--- src/rtl/ex_muldiv_stage.sv ---
// EX stage: operand forwarding, ALU, branch target and destination select,
// plus an iterative radix-2 multiply/divide unit that owns the HI/LO registers.

module alu #(
    parameter int BITS_SIZE = 32,
    parameter int BITS_OP   = 4,
    parameter int BITS_REGS = 5
) (
    input  logic [BITS_SIZE-1:0] i_a,
    input  logic [BITS_SIZE-1:0] i_b,
    input  logic [BITS_REGS-1:0] i_shamt,
    input  logic                 i_flag_shamt,
    input  logic [BITS_OP-1:0]   i_op,
    output logic                 o_zero,
    output logic [BITS_SIZE-1:0] o_result
);
    logic signed [BITS_SIZE-1:0] a_s;
    logic signed [BITS_SIZE-1:0] b_s;
    logic        [BITS_REGS-1:0] amt;

    assign a_s = i_a;
    assign b_s = i_b;
    // Shifts take either the instruction shamt field or the low bits of rs.
    assign amt = i_flag_shamt ? i_shamt : i_a[BITS_REGS-1:0];

    always_comb begin
        o_result = '0;
        case (i_op)
            BITS_OP'(0):  o_result = i_a + i_b;
            BITS_OP'(1):  o_result = i_a - i_b;
            BITS_OP'(2):  o_result = i_a & i_b;
            BITS_OP'(3):  o_result = i_a | i_b;
            BITS_OP'(4):  o_result = i_a ^ i_b;
            BITS_OP'(5):  o_result = ~(i_a | i_b);
            BITS_OP'(6):  o_result = (a_s < b_s) ? BITS_SIZE'(1) : '0;
            BITS_OP'(7):  o_result = (i_a < i_b) ? BITS_SIZE'(1) : '0;
            BITS_OP'(8):  o_result = i_b << amt;
            BITS_OP'(9):  o_result = i_b >> amt;
            BITS_OP'(10): o_result = b_s >>> amt;
            BITS_OP'(11): o_result = i_b << (BITS_SIZE / 2);
            default:      o_result = '0;
        endcase
    end

    assign o_zero = (o_result == '0);
endmodule

module ex_muldiv_stage #(
    parameter int BITS_SIZE          = 32,
    parameter int BITS_OP            = 4,
    parameter int BITS_REGS          = 5,
    parameter int BITS_CORTOCIRCUITO = 3,
    parameter int BITS_MDOP          = 4
) (
    input  logic                          i_clk,
    input  logic                          i_reset,
    input  logic [BITS_SIZE-1:0]          i_id_extension,
    input  logic [BITS_SIZE-1:0]          i_id_pc4,
    input  logic [BITS_REGS-1:0]          i_alu_shamt,
    input  logic                          i_flag_shamt,
    input  logic [BITS_OP-1:0]            i_alu_op,
    input  logic [BITS_CORTOCIRCUITO-1:0] i_corto_register_A,
    input  logic [BITS_CORTOCIRCUITO-1:0] i_corto_register_B,
    input  logic [BITS_SIZE-1:0]          i_register1,
    input  logic [BITS_SIZE-1:0]          i_register2,
    input  logic [BITS_SIZE-1:0]          i_exmem_register,
    input  logic [BITS_SIZE-1:0]          i_wb_data_write,
    input  logic                          i_idex_ctl_alu_src,
    input  logic                          i_ctl_select_reg_rd,
    input  logic [BITS_REGS-1:0]          i_rt,
    input  logic [BITS_REGS-1:0]          i_rd,
    input  logic [BITS_MDOP-1:0]          i_md_op,
    output logic [BITS_SIZE-1:0]          o_sum_pc_branch,
    output logic [BITS_SIZE-1:0]          o_data_register_A,
    output logic [BITS_SIZE-1:0]          o_data_register_B,
    output logic                          o_alu_zero,
    output logic [BITS_SIZE-1:0]          o_alu_result,
    output logic [BITS_REGS-1:0]          o_mux_register_rd,
    output logic                          o_md_busy,
    output logic                          o_md_stall
);
    localparam int W = BITS_SIZE;
    localparam logic [BITS_CORTOCIRCUITO-1:0] FWD_EXMEM = BITS_CORTOCIRCUITO'(1);
    localparam logic [BITS_CORTOCIRCUITO-1:0] FWD_WB    = BITS_CORTOCIRCUITO'(2);
    localparam logic [BITS_MDOP-1:0] MD_MULT  = BITS_MDOP'(1);
    localparam logic [BITS_MDOP-1:0] MD_MULTU = BITS_MDOP'(2);
    localparam logic [BITS_MDOP-1:0] MD_DIV   = BITS_MDOP'(3);
    localparam logic [BITS_MDOP-1:0] MD_DIVU  = BITS_MDOP'(4);
    localparam logic [BITS_MDOP-1:0] MD_MFHI  = BITS_MDOP'(5);
    localparam logic [BITS_MDOP-1:0] MD_MFLO  = BITS_MDOP'(6);
    localparam logic [BITS_MDOP-1:0] MD_MTHI  = BITS_MDOP'(7);
    localparam logic [BITS_MDOP-1:0] MD_MTLO  = BITS_MDOP'(8);
    localparam logic [W-1:0] ONES    = '1;
    localparam logic [W-1:0] ONE     = W'(1);
    localparam logic [W-1:0] LAST    = W'(W - 1);
    localparam logic [W-1:0] MIN_NEG = {1'b1, {(W-1){1'b0}}};

    typedef enum logic [1:0] {ST_IDLE, ST_RUN, ST_FIX} state_t;

    function automatic logic [W-1:0] abs_val(input logic signed [W-1:0] x);
        return (x < 0) ? W'(-x) : W'(x);
    endfunction

    function automatic logic [W-1:0] neg_if(input logic [W-1:0] x, input logic n);
        return n ? (~x + ONE) : x;
    endfunction

    function automatic logic [2*W-1:0] neg_if2(input logic [2*W-1:0] x, input logic n);
        return n ? (~x + (2*W)'(1)) : x;
    endfunction

    state_t          state;
    logic [W-1:0]    cnt;
    logic [W-1:0]    hi;
    logic [W-1:0]    lo;
    logic [2*W-1:0]  acc;
    logic [W-1:0]    b_mag;
    logic [W-1:0]    a_orig;
    logic            md_div;
    logic            neg_q;
    logic            neg_r;
    logic            div_zero;
    logic            div_ovf;

    logic [W-1:0]    fwd_a;
    logic [W-1:0]    fwd_b;
    logic [W-1:0]    alu_b;
    logic [W-1:0]    alu_res;
    logic            alu_zero;
    logic            md_idle;
    logic            md_start;
    logic            md_signed;
    logic            md_valid;
    logic [W:0]      mul_sum;
    logic [2*W-1:0]  mul_next;
    logic [W:0]      div_trial;
    logic [2*W-1:0]  div_next;
    logic [2*W-1:0]  prod_fix;
    logic [W-1:0]    fix_hi;
    logic [W-1:0]    fix_lo;

    always_comb begin
        fwd_a = i_register1;
        if (i_corto_register_A == FWD_EXMEM)   fwd_a = i_exmem_register;
        else if (i_corto_register_A == FWD_WB) fwd_a = i_wb_data_write;
        fwd_b = i_register2;
        if (i_corto_register_B == FWD_EXMEM)   fwd_b = i_exmem_register;
        else if (i_corto_register_B == FWD_WB) fwd_b = i_wb_data_write;
    end

    assign alu_b             = i_idex_ctl_alu_src ? i_id_extension : fwd_b;
    assign o_data_register_A = fwd_a;
    assign o_data_register_B = fwd_b;
    assign o_sum_pc_branch   = i_id_pc4 + (i_id_extension << 2);
    assign o_mux_register_rd = i_ctl_select_reg_rd ? i_rd : i_rt;

    alu #(
        .BITS_SIZE (BITS_SIZE),
        .BITS_OP   (BITS_OP),
        .BITS_REGS (BITS_REGS)
    ) u_alu (
        .i_a          (fwd_a),
        .i_b          (alu_b),
        .i_shamt      (i_alu_shamt),
        .i_flag_shamt (i_flag_shamt),
        .i_op         (i_alu_op),
        .o_zero       (alu_zero),
        .o_result     (alu_res)
    );

    assign md_idle   = (state == ST_IDLE);
    assign md_start  = md_idle && (i_md_op >= MD_MULT) && (i_md_op <= MD_DIVU);
    assign md_signed = (i_md_op == MD_MULT) || (i_md_op == MD_DIV);
    assign md_valid  = (i_md_op >= MD_MULT) && (i_md_op <= MD_MTLO);
    assign o_md_busy  = !md_idle;
    assign o_md_stall = o_md_busy && md_valid;

    // MFHI/MFLO are only honoured once the unit is idle; while busy they stall.
    always_comb begin
        o_alu_result = alu_res;
        o_alu_zero   = alu_zero;
        if (md_idle && i_md_op == MD_MFHI) begin
            o_alu_result = hi;
            o_alu_zero   = (hi == '0);
        end else if (md_idle && i_md_op == MD_MFLO) begin
            o_alu_result = lo;
            o_alu_zero   = (lo == '0);
        end
    end

    // acc holds {partial, multiplier} for multiply and {remainder, quotient} for divide.
    always_comb begin
        mul_sum   = {1'b0, acc[2*W-1:W]} + {1'b0, (acc[0] ? b_mag : '0)};
        mul_next  = {mul_sum, acc[W-1:1]};
        div_trial = {acc[2*W-1:W], acc[W-1]} - {1'b0, b_mag};
        if (!div_trial[W]) div_next = {div_trial[W-1:0], acc[W-2:0], 1'b1};
        else               div_next = {acc[2*W-2:0], 1'b0};
    end

    always_comb begin
        prod_fix = neg_if2(acc, neg_q);
        fix_hi   = prod_fix[2*W-1:W];
        fix_lo   = prod_fix[W-1:0];
        if (md_div) begin
            if (div_zero) begin
                fix_hi = a_orig;
                fix_lo = ONES;
            end else if (div_ovf) begin
                fix_hi = '0;
                fix_lo = MIN_NEG;
            end else begin
                fix_hi = neg_if(acc[2*W-1:W], neg_r);
                fix_lo = neg_if(acc[W-1:0], neg_q);
            end
        end
    end

    always_ff @(posedge i_clk) begin
        if (i_reset) begin
            state <= ST_IDLE;
            cnt   <= '0;
            hi    <= '0;
            lo    <= '0;
        end else begin
            case (state)
                ST_IDLE: begin
                    if (md_start) begin
                        cnt   <= '0;
                        state <= ST_RUN;
                    end else if (i_md_op == MD_MTHI) begin
                        hi <= fwd_a;
                    end else if (i_md_op == MD_MTLO) begin
                        lo <= fwd_a;
                    end
                end
                ST_RUN: begin
                    cnt <= cnt + ONE;
                    if (cnt == LAST) state <= ST_FIX;
                end
                ST_FIX: begin
                    hi    <= fix_hi;
                    lo    <= fix_lo;
                    state <= ST_IDLE;
                end
                default: state <= ST_IDLE;
            endcase
        end
    end

    // Operand/datapath registers carry no reset; they are always loaded at start.
    always_ff @(posedge i_clk) begin
        if (md_start) begin
            acc      <= {{W{1'b0}}, (md_signed ? abs_val(fwd_a) : fwd_a)};
            b_mag    <= md_signed ? abs_val(fwd_b) : fwd_b;
            a_orig   <= fwd_a;
            md_div   <= (i_md_op == MD_DIV) || (i_md_op == MD_DIVU);
            neg_q    <= md_signed && (fwd_a[W-1] ^ fwd_b[W-1]);
            neg_r    <= md_signed && fwd_a[W-1];
            div_zero <= (fwd_b == '0);
            div_ovf  <= (i_md_op == MD_DIV) && (fwd_a == MIN_NEG) && (fwd_b == ONES);
        end else if (state == ST_RUN) begin
            acc <= md_div ? div_next : mul_next;
        end
    end
endmodule

--- config.mk ---
export PLATFORM = asap7
export DESIGN_NAME = ex_muldiv_stage
export DESIGN_NICKNAME = d
export VERILOG_FILES = /design/src/rtl/ex_muldiv_stage.sv
export SDC_FILE = /design/constraint.sdc
export NUM_CORES = 2
export LEC_CHECK = 0
export BUFFER_PORTS_ARGS = -buffer_cell BUFx2_ASAP7_75t_R
export CAP_MARGIN = 0
export CORE_MARGIN = 1
export CORE_UTILIZATION = 50
export CORNER = TC
export CTS_CLUSTER_DIAMETER = 50
export DETAILED_ROUTE_END_ITERATION = 7
export PLACE_DENSITY = 0.71
export SLEW_MARGIN = 20
export SYNTH_ARGS = -nofsm -noshare
export SYNTH_HDL_FRONTEND = slang
export SYNTH_SLANG_ARGS = --single-unit
--- constraint.sdc ---
# times in ps, capacitances in fF
create_clock -name i_clk -period 2720 [get_ports i_clk]
set_input_delay 544 -clock i_clk [delete_from_list [all_inputs] [get_ports i_clk]]
set_output_delay 544 -clock i_clk [all_outputs]
set_load 0.5 [all_outputs]
--- asap7_excerpts/config.mk ---
# Some lines of asap7/config.mk
# A value set with ?= is a default, which the design's own settings replace.
export DONT_USE_CELLS          = *x1p*_ASAP7* *xp*_ASAP7*
export DONT_USE_CELLS          += SDF* ICG*
export IO_PLACER_H             ?= M4
export IO_PLACER_V             ?= M5
export MIN_ROUTING_LAYER       ?= M2
export MIN_CLK_ROUTING_LAYER   ?= M4
export MAX_ROUTING_LAYER       ?= M7
--- asap7_excerpts/tech.lef ---
# Some lines of asap7/lef/asap7_tech_1x_201209.lef
LAYER M1
  TYPE ROUTING ;
  DIRECTION VERTICAL ;
  PITCH 0.036 ;
  WIDTH 0.018 ;
END M1
LAYER M2
  TYPE ROUTING ;
  DIRECTION HORIZONTAL ;
  WIDTH 0.018 ;
  PITCH 0.045 0.036 ;
END M2
LAYER M3
  TYPE ROUTING ;
  DIRECTION VERTICAL ;
  PITCH 0.036 ;
  WIDTH 0.018 ;
END M3
LAYER M4
  TYPE ROUTING ;
  DIRECTION HORIZONTAL ;
  PITCH 0.048 ;
  WIDTH 0.024 ;
END M4
LAYER M5
  TYPE ROUTING ;
  DIRECTION VERTICAL ;
  PITCH 0.048 ;
  WIDTH 0.024 ;
END M5
LAYER M6
  TYPE ROUTING ;
  DIRECTION HORIZONTAL ;
  PITCH 0.064 ;
  WIDTH 0.032 ;
END M6
LAYER M7
  TYPE ROUTING ;
  DIRECTION VERTICAL ;
  PITCH 0.064 ;
  WIDTH 0.032 ;
  TYPE ROUTING ;
  DIRECTION VERTICAL ;
END M7
# Some lines of asap7/lef/asap7sc7p5t_28_R_1x_220121a.lef
SITE asap7sc7p5t
  CLASS CORE ;
  SIZE 0.054 BY 0.270 ;
END asap7sc7p5t
--- asap7_excerpts/setRC.tcl ---
# Some lines of asap7/setRC.tcl
# Resistance in kohm and capacitance in fF, per um of wire. Final timing uses extracted values instead.
set_layer_rc -layer M2 -resistance 4.62311E-02 -capacitance 1.84542E-01
set_layer_rc -layer M3 -resistance 3.63251E-02 -capacitance 1.53955E-01
set_layer_rc -layer M4 -resistance 2.03083E-02 -capacitance 1.89434E-01
set_layer_rc -layer M5 -resistance 1.93005E-02 -capacitance 1.71593E-01
set_layer_rc -layer M6 -resistance 1.18619E-02 -capacitance 1.76146E-01
set_layer_rc -layer M7 -resistance 1.25311E-02 -capacitance 1.47030E-01
set_wire_rc -signal -resistance 3.23151E-02 -capacitance 1.73323E-01
set_wire_rc -clock -resistance 5.13971E-02 -capacitance 1.44549E-01
--- asap7_excerpts/cells.lib ---
/* Excerpt of the cell library that the flow read, with its values unchanged. It holds, for a
   selection of cell families, the type with the most total area after synthesis. Some cells of the
   worst setup path after layout are included. Some of that path's arcs have their delay table, in
   full. Where several tables fit an arc's edges, the slowest sets its delay; tables that set no
   delay on this path are left out. Units and nominal conditions, the same in each file, are given
   once. Other cells, attributes and tables are omitted. */
/* asap7/lib/NLDM/asap7sc7p5t_AO_RVT_TT_nldm_211120.lib.gz */
library (asap7sc7p5t_AO_RVT_TT_nldm_211120) {
  delay_model : table_lookup;
  capacitive_load_unit (1,ff);
  leakage_power_unit : "1pW";
  time_unit : "1ps";
  voltage_unit : "1V";
  nom_temperature : 25;
  nom_voltage : 0.7;
  operating_conditions (PVT_0P7V_25C) {
    process : 1;
    temperature : 25;
    voltage : 0.7;
  }
  cell (AO21x1_ASAP7_75t_R) {
    area : 0.08748;
    leakage_power () {
      value : 121.333;
    }
    pin (Y) {
      direction : output;
      function : "(A1 * A2) + (B)";
    }
    pin (A1) {
      direction : input;
      capacitance : 0.556025;
    }
    pin (A2) {
      direction : input;
      capacitance : 0.57002;
    }
    pin (B) {
      direction : input;
      capacitance : 0.570737;
    }
  }
}
/* asap7/lib/NLDM/asap7sc7p5t_OA_RVT_TT_nldm_211120.lib.gz */
library (asap7sc7p5t_OA_RVT_TT_nldm_211120) {
  lu_table_template (delay_template_7x7_x1) {
    variable_1 : input_net_transition;
    variable_2 : total_output_net_capacitance;
  }
  cell (OA22x2_ASAP7_75t_R) {
    area : 0.1458;
    pin (Y) {
      direction : output;
      function : "(A1 * B1) + (A1 * B2) + (A2 * B1) + (A2 * B2)";
      timing () {
        related_pin : "A1";
        timing_sense : positive_unate;
        timing_type : combinational;
        when : "(!A2 * B1 * !B2)";
        cell_rise (delay_template_7x7_x1) {
          index_1 ("5, 10, 20, 40, 80, 160, 320");
          index_2 ("1.44, 2.88, 5.76, 11.52, 23.04, 46.08, 92.16");
          values ( \
            "22.0753, 25.7832, 32.1663, 43.9555, 66.8974, 112.481, 203.478", \
            "23.5744, 27.2703, 33.6577, 45.454, 68.4011, 113.988, 204.988", \
            "26.9559, 30.6423, 37.0179, 48.8068, 71.7548, 117.35, 208.345", \
            "32.7107, 36.4427, 42.8268, 54.6383, 77.6003, 123.206, 214.214", \
            "40.8247, 44.6049, 51.0595, 62.9626, 86.0437, 131.602, 222.637", \
            "51.9575, 55.9365, 62.5234, 74.369, 97.4121, 143.147, 234.226", \
            "66.0461, 70.452, 77.4916, 89.453, 112.303, 157.924, 249.388" \
          );
        }
      }
    }
    pin (A1) {
      direction : input;
      capacitance : 0.547235;
    }
    pin (A2) {
      direction : input;
      capacitance : 0.585863;
    }
    pin (B1) {
      direction : input;
      capacitance : 0.500152;
    }
    pin (B2) {
      direction : input;
      capacitance : 0.554659;
    }
  }
}
/* asap7/lib/NLDM/asap7sc7p5t_SEQ_RVT_TT_nldm_220123.lib */
library (asap7sc7p5t_SEQ_RVT_TT_nldm_220123) {
  cell (DFFHQNx1_ASAP7_75t_R) {
    area : 0.2916;
    leakage_power () {
      value : 229.737;
    }
    pin (QN) {
      direction : output;
      function : "IQN";
    }
    pin (CLK) {
      direction : input;
      capacitance : 0.474736;
    }
    pin (D) {
      direction : input;
      capacitance : 0.558822;
    }
    ff (IQN,IQNN) {
      clocked_on : "CLK";
      next_state : "!D";
    }
  }
}
/* asap7/lib/NLDM/asap7sc7p5t_SIMPLE_RVT_TT_nldm_211120.lib.gz */
library (asap7sc7p5t_SIMPLE_RVT_TT_nldm_211120) {
  lu_table_template (delay_template_7x7_x1) {
    variable_1 : input_net_transition;
    variable_2 : total_output_net_capacitance;
  }
  cell (AND4x1_ASAP7_75t_R) {
    area : 0.10206;
    pin (Y) {
      direction : output;
      function : "(A * B * C * D)";
      timing () {
        related_pin : "D";
        timing_sense : positive_unate;
        timing_type : combinational;
        cell_rise (delay_template_7x7_x1) {
          index_1 ("5, 10, 20, 40, 80, 160, 320");
          index_2 ("0.72, 1.44, 2.88, 5.76, 11.52, 23.04, 46.08");
          values ( \
            "29.5886, 33.749, 40.7354, 53.0173, 76.1411, 121.677, 212.504", \
            "30.4969, 34.6569, 41.6379, 53.9234, 77.0467, 122.586, 213.414", \
            "32.0554, 36.2086, 43.1849, 55.4628, 78.6047, 124.145, 214.974", \
            "34.6562, 38.8643, 45.865, 58.1706, 81.3226, 126.866, 217.701", \
            "38.5655, 42.8539, 50.0161, 62.5208, 85.8363, 131.424, 222.226", \
            "44.3207, 48.7929, 56.1568, 68.806, 92.2608, 138.17, 229.015", \
            "52.2976, 57.1565, 64.9363, 77.9742, 101.703, 147.589, 238.849" \
          );
        }
      }
    }
    pin (A) {
      direction : input;
      capacitance : 0.59462;
    }
    pin (B) {
      direction : input;
      capacitance : 0.552521;
    }
    pin (C) {
      direction : input;
      capacitance : 0.549304;
    }
    pin (D) {
      direction : input;
      capacitance : 0.567779;
    }
  }
  cell (NOR3x1_ASAP7_75t_R) {
    area : 0.16038;
    pin (Y) {
      direction : output;
      function : "(!A * !B * !C)";
      timing () {
        related_pin : "C";
        timing_sense : negative_unate;
        timing_type : combinational;
        cell_rise (delay_template_7x7_x1) {
          index_1 ("5, 10, 20, 40, 80, 160, 320");
          index_2 ("0.72, 1.44, 2.88, 5.76, 11.52, 23.04, 46.08");
          values ( \
            "12.0321, 14.9202, 20.6412, 31.9826, 54.6445, 99.9219, 190.471", \
            "13.4877, 16.3987, 22.1315, 33.496, 56.1816, 101.453, 191.986", \
            "15.7965, 18.8082, 24.5645, 35.9626, 58.6517, 103.944, 194.475", \
            "18.843, 22.2497, 28.55, 40.202, 62.868, 108.166, 198.748", \
            "22.5935, 26.7052, 34.0624, 47.1156, 70.664, 116.181, 206.668", \
            "26.2197, 31.7425, 41.047, 56.7004, 83.5172, 131.497, 222.119", \
            "27.927, 35.6728, 48.6768, 69.0319, 101.833, 156.705, 252.685" \
          );
        }
      }
    }
    pin (A) {
      direction : input;
      capacitance : 1.31584;
    }
    pin (B) {
      direction : input;
      capacitance : 1.27821;
    }
    pin (C) {
      direction : input;
      capacitance : 1.2352;
    }
  }
  cell (XNOR2x2_ASAP7_75t_R) {
    area : 0.16038;
    leakage_power () {
      value : 236.537;
    }
    pin (Y) {
      direction : output;
      function : "(A * B) + (!A * !B)";
    }
    pin (A) {
      direction : input;
      capacitance : 0.972655;
    }
    pin (B) {
      direction : input;
      capacitance : 0.940348;
    }
  }
}
# Use of the excerpt's cells after synthesis
[synth_cell_usage] lib_cell="DFFHQNx1" n=231 area_um2=67.360
[synth_cell_usage] lib_cell="XNOR2x2" n=335 area_um2=53.727
[synth_cell_usage] lib_cell="AO21x1" n=509 area_um2=44.527
[synth_cell_usage] lib_cell="AND4x1" n=98 area_um2=10.002
[synth_cell_usage] lib_cell="NOR3x1" n=17 area_um2=2.726
[synth_cell_usage] lib_cell="OA22x2" n=8 area_um2=1.166
[synth_cell_usage] lib_cell="types not in the excerpt (38)" n=3521 area_um2=354.819
[synth_cell_usage] lib_cell="all cells" n=4719 area_um2=534.328

# Cell delays on the worst setup path of the routed design
# Loads are pin plus wire capacitance. Wire resistance can move a delay away from a plain table lookup.
[layout_path_start] path_kind="input to output" input_arrival_ps=544.0
[layout_path_arcs] lib_cell="BUFx2" arc="A -> Y" edges="fall -> fall" wire_delay_in_ps=0.0 input_transition_ps=0.1 fanout=1 output_load_fF=0.92 cell_delay_ps=15.7 out_arrival_ps=559.7
[layout_path_arcs] lib_cell="BUFx3" arc="A -> Y" edges="fall -> fall" wire_delay_in_ps=0.1 input_transition_ps=7.8 fanout=57 output_load_fF=51.74 cell_delay_ps=65.5 out_arrival_ps=625.4
[layout_path_arcs] lib_cell="INVx1" arc="A -> Y" edges="fall -> rise" wire_delay_in_ps=10.6 input_transition_ps=139.2 fanout=32 output_load_fF=25.20 cell_delay_ps=152.0 out_arrival_ps=788.0
[layout_path_arcs] lib_cell="AND3x1" arc="A -> Y" edges="rise -> rise" wire_delay_in_ps=0.5 input_transition_ps=244.4 fanout=7 output_load_fF=7.52 cell_delay_ps=83.4 out_arrival_ps=871.9
[layout_path_arcs] lib_cell="BUFx6f" arc="A -> Y" edges="rise -> rise" wire_delay_in_ps=0.5 input_transition_ps=75.3 fanout=11 output_load_fF=12.31 cell_delay_ps=35.9 out_arrival_ps=908.3
[layout_path_arcs] lib_cell="BUFx6f" arc="A -> Y" edges="rise -> rise" wire_delay_in_ps=4.2 input_transition_ps=29.0 fanout=11 output_load_fF=11.46 cell_delay_ps=27.0 out_arrival_ps=939.5
[layout_path_arcs] lib_cell="OA31x2" arc="A1 -> Y" edges="rise -> rise" wire_delay_in_ps=3.3 input_transition_ps=25.2 fanout=6 output_load_fF=4.92 cell_delay_ps=42.2 out_arrival_ps=985.0
[layout_path_arcs] lib_cell="AO21x1" arc="A2 -> Y" edges="rise -> rise" wire_delay_in_ps=1.0 input_transition_ps=29.8 fanout=10 output_load_fF=11.30 cell_delay_ps=63.9 out_arrival_ps=1049.8
[layout_path_arcs] lib_cell="XOR2x2" arc="B -> Y" edges="rise -> rise" wire_delay_in_ps=3.8 input_transition_ps=110.4 fanout=8 output_load_fF=7.24 cell_delay_ps=53.7 out_arrival_ps=1107.3
[layout_path_arcs] lib_cell="NOR2x1" arc="A -> Y" edges="rise -> fall" wire_delay_in_ps=0.3 input_transition_ps=39.7 fanout=5 output_load_fF=3.15 cell_delay_ps=28.8 out_arrival_ps=1136.3
[layout_path_arcs] lib_cell="AO21x1" arc="A1 -> Y" edges="fall -> fall" wire_delay_in_ps=0.2 input_transition_ps=32.0 fanout=2 output_load_fF=2.44 cell_delay_ps=34.4 out_arrival_ps=1171.0
[layout_path_arcs] lib_cell="NOR2x1" arc="A -> Y" edges="fall -> rise" wire_delay_in_ps=0.3 input_transition_ps=22.0 fanout=1 output_load_fF=0.61 cell_delay_ps=13.3 out_arrival_ps=1184.5
[layout_path_arcs] lib_cell="(+2 left out)"
[layout_path_arcs] lib_cell="AOI21x1" arc="A2 -> Y" edges="fall -> rise" wire_delay_in_ps=0.6 input_transition_ps=28.1 fanout=3 output_load_fF=3.81 cell_delay_ps=28.2 out_arrival_ps=1275.7
[layout_path_arcs] lib_cell="MAJx2" arc="C -> Y" edges="rise -> rise" wire_delay_in_ps=0.9 input_transition_ps=42.0 fanout=1 output_load_fF=1.07 cell_delay_ps=30.5 out_arrival_ps=1307.1
[layout_path_arcs] lib_cell="MAJx2" arc="C -> Y" edges="rise -> rise" wire_delay_in_ps=0.1 input_transition_ps=14.0 fanout=1 output_load_fF=1.60 cell_delay_ps=25.8 out_arrival_ps=1332.9
[layout_path_arcs] lib_cell="FAx1" arc="CI -> SN" edges="rise -> fall" wire_delay_in_ps=0.1 input_transition_ps=14.7 fanout=1 output_load_fF=0.62 cell_delay_ps=37.5 out_arrival_ps=1370.6
[layout_path_arcs] lib_cell="AO21x1" arc="A1 -> Y" edges="fall -> fall" wire_delay_in_ps=0.0 input_transition_ps=36.7 fanout=1 output_load_fF=0.59 cell_delay_ps=28.4 out_arrival_ps=1399.0
[layout_path_arcs] lib_cell="OR3x1" arc="B -> Y" edges="fall -> fall" wire_delay_in_ps=0.0 input_transition_ps=11.2 fanout=1 output_load_fF=0.61 cell_delay_ps=28.3 out_arrival_ps=1427.3
[layout_path_arcs] lib_cell="AO221x1" arc="C -> Y" edges="fall -> fall" wire_delay_in_ps=0.1 input_transition_ps=11.0 fanout=1 output_load_fF=1.40 cell_delay_ps=34.2 out_arrival_ps=1461.5
[layout_path_arcs] lib_cell="NOR3x1" arc="C -> Y" edges="fall -> rise" wire_delay_in_ps=0.1 input_transition_ps=18.9 fanout=2 output_load_fF=1.67 cell_delay_ps=19.4 out_arrival_ps=1481.1
[layout_path_arcs] lib_cell="AND4x1" arc="D -> Y" edges="rise -> rise" wire_delay_in_ps=0.2 input_transition_ps=24.1 fanout=1 output_load_fF=0.79 cell_delay_ps=32.9 out_arrival_ps=1514.2
[layout_path_arcs] lib_cell="AND3x1" arc="C -> Y" edges="rise -> rise" wire_delay_in_ps=0.1 input_transition_ps=15.6 fanout=1 output_load_fF=0.83 cell_delay_ps=25.8 out_arrival_ps=1540.0
[layout_path_arcs] lib_cell="OA22x2" arc="A1 -> Y" edges="rise -> rise" wire_delay_in_ps=0.1 input_transition_ps=13.7 fanout=1 output_load_fF=1.45 cell_delay_ps=24.8 out_arrival_ps=1564.9
[layout_path_arcs] lib_cell="BUFx2" arc="A -> Y" edges="rise -> rise" wire_delay_in_ps=0.2 input_transition_ps=17.2 fanout=1 output_load_fF=0.87 cell_delay_ps=20.0 out_arrival_ps=1585.1
[layout_path_end] arrival_ps=1585.2 t_required_ps=2176.0 setup_slack_ps=590.8

==> summary.txt <==
Clocking
  • Setup bufs post-CTS: 0
  • Root buffer cell: BUFx8
  • Htree depth: 1
  • CTS max path bufs: 3
  • Num CTS Buffers: 16
  • Clk sink count: 231
  • Clock transition at path regs: 15 ps
  • CTS-repair resized insts: 0
  • Skew-Pair Late Insertion Delay: 89 ps
  • CTS tree: built
  • Hold_buf cts: 0

Critical path
  • CP Max Fanout: 57
  • Critical Path End Type: output port
  • Critical Path Source Type: input port
  • CP Class: input port to output port
  • Worst path required time: 2176 ps
  • Worst reg-to-reg setup slack: 1893 ps
  • WP data arrival: 1585 ps
  • Register-to-Register Path Depth: 16

Synthesis
  • Syn Area/Cell: 0.113 µm²
  • Leading register cell type out of synthesis: DFFHQNx1
  • Cells after Synth: 4719
  • Distinct cells, synth: 44
  • Fraction of registers with async set/reset: 0
  • Synth area leaders: DFFHQNx1, XNOR2x2, AO21x1
  • Yosys reg bits: 231
  • Syn Nets: 4955
  • Cell Area, Synth: 534 µm²
  • Synth area leader: DFFHQNx1
  • Post-synth top area share: 0.126
  • Sequential area share after synthesis: 0.126
  • Synthesis Warnings: 1

Power
  • Sw Pwr: 336 µW
  • Flop pwr share: 0.232
  • VDD IR max: 0.756 mV
  • Sw frac: 0.431
  • Pint: 443 µW
  • Combinational power share: 0.653
  • Clk network pwr share: 0.115
  • Pleak: 459 nW
  • Power per cell area: 1420 nW/µm²

STA
  • Clock Skews: 9.14 ps
  • Peak Freq: 470 MHz
  • Final Cycle Share: 0.783
  • Worst-margin pin slew: 263 ps
  • Period minus WS final: 2129 ps
  • Total negative setup slack: 0 ps
  • Rel. slew slack: 0.179
  • RSZ-0062 raised after global routing: no
  • # setup viols final: 0
  • Max-slew violations: 0
  • Hold Vio Cnt, Final: 0

Drt
  • Routed WL per cell: 3.89 µm
  • Vias: 50.1k
  • Drt pass-1 iters: 7
  • M4 WL: 3.90 mm
  • Final wirelength: 19.5 mm
  • Residual DRC: 0
  • DR iter-0 viols: 1469
  • WL M3: 8.72 mm
  • DRT M2 WL: 6.04 mm
  • Routed Antenna Nets: 0
  • Vias per cell: 9.98

Place
  • Placer Congestion: 0.716
  • PortBufs: 357
  • DPL Wire Length: 15.0 mm
  • Placed Instances: 4990

Finish
  • Core Util, Final: 0.519
  • Most frequent cells in the layout: AO21x1, AND2x2, BUFx2, XNOR2x2, OA21x2
  • Final Non-Filler Cells: 5018
  • Share of layout cells above drive strength 1: 0.437
  • Area growth syn-to-layout: 2.69%
  • Layout net count: 4945
  • ANT cells: 0
  • Commonest non-fill, non-tap cell in the layout: AO21x1

Global routing
  • Vias in the first global route: 40.5k
  • First-pass GRT wire length: 26.8 mm
  • Total track usage: 0.184
  • Grt ovf: 0
  • Largest net degree at the start of global routing: 88

Floorplanning
  • Placeable Area: 1060 µm²
  • # IOs: 362
  • Die extent in y: 34.7 µm
  • Die span in x: 34.7 µm
  • Row cnt: 120
  • Starting Density: 0.506
  • Die area: 1200 µm²

Worst hold path
  • HP Class: register to register
  • Hold Path Cell Cnt: 1

Status
  • Status: completed

Job
  • MaxCap Viol Count: 0
-- final cells by class --
type | instances | area (µm²)
well taps | 301 | 8.78
fillers | 5782 | 508
inverters | 225 | 9.94
repair buffers | 395 | 29.6
multi-input cells | 3840 | 426
clock inverters | 1 | 0.350
clock buffers | 25 | 6.49
flip-flops and latches | 231 | 67.4
-- flip-flops by register name, indices dropped and copies added, names as in the netlist --
signal,flops
acc,64
a_orig,32
b_mag,32
cnt,32
hi,32
lo,32
state,2
div_ovf,1
div_zero,1
md_div,1
neg_q,1
neg_r,1
-- kinds of logic (layout without fill, tap and decap cells) --
kind of cell / count (synthesis) / count (layout) / synth area share
AOI/OAI and AO/OA: 1632 / 1632 / 0.359
DFF: 231 / 231 / 0.126
buffers and inverters: 648 / 646 / 0.0764
xor gates and xnor gates: 388 / 388 / 0.116
adders and majority gates: 145 / 145 / 0.0370
and+or+nand+nor: 1675 / 1675 / 0.285
-- per-layer routing --
| layer | part of all wire | global-route usage | up-vias |
|---|---|---|---|
| M3 | 0.45 | 0.350 | 5578 |
| M2 | 0.31 | 0.410 | 26700 |
| M6 | 0.0029 | 0.000103 | 2 |
| M5 | 0.041 | 0.0408 | 81 |
| M1 | - | - | 17000 |
| M7 | 0.00067 | 0.00111 | - |
| M4 | 0.20 | 0.102 | 692 |
-- critical path, stage by stage --
cell	delay [ps]
BUFx2	16
BUFx3	66
INVx1	152
AND3x1	83
BUFx6f	36
BUFx6f	27
OA31x2	42
AO21x1	64
XOR2x2	54
NOR2x1	29
AO21x1	34
NOR2x1	13
AND3x1	36
NOR2x1	25
AOI21x1	28
MAJx2	30
MAJx2	26
FAx1	38
AO21x1	28
OR3x1	28
AO221x1	34
NOR3x1	19
AND4x1	33
AND3x1	26
OA22x2	25
BUFx2	20
-- cells in the mapped netlist (52+ instances only) --
cell type  count
AOI21x1      121
NOR2x1       289
BUFx2        417
AO21x1       509
OR3x1        209
MAJx2        135
OA31x2        70
AO221x1      121
NAND2x1      211
XOR2x2        52
AND2x2       373
OAI21x1      110
OR2x2        135
OA211x2      168
AND4x1        98
AND3x1       212
XNOR2x2      335
AO32x1        62
OR4x1         67
INVx1        222
DFFHQNx1     231
OA21x2       300
-- metrics by stage --
stage	area, µm²	power [mW]	setup slack (ps)	hold slack (ps)
6_report	549	0.780	591	55.4
3_5_place_dp	542	0.682	567	55.6
4_1_cts	548	0.769	566	55.6
5_1_grt	549	0.796	580	56.6
2_1_floorplan	534	0.610	945	53.3
3_3_place_gp	542	0.680	580	55.4
-- worst paths after layout --
kind | end | startpoint
setup / recovery | o_alu_zero | i_corto_register_B[2]
hold / removal | a_orig[1] | a_orig[1]
setup reg to reg | hi[17] | acc[0]
hold reg to reg | a_orig[1] | a_orig[1]
-- power groups by stage --
| stage | registers [mW] | logic, mW | clock network (mW) |
|---|---|---|---|
| floorplan | 0.156 | 0.455 | 0 |
| global placement | 0.183 | 0.497 | 0 |
| detailed placement | 0.183 | 0.499 | 0 |
| CTS | 0.180 | 0.501 | 0.0889 |
| global route | 0.182 | 0.522 | 0.0922 |
| finish | 0.181 | 0.510 | 0.0896 |
Power figures use the tool's default switching activity.
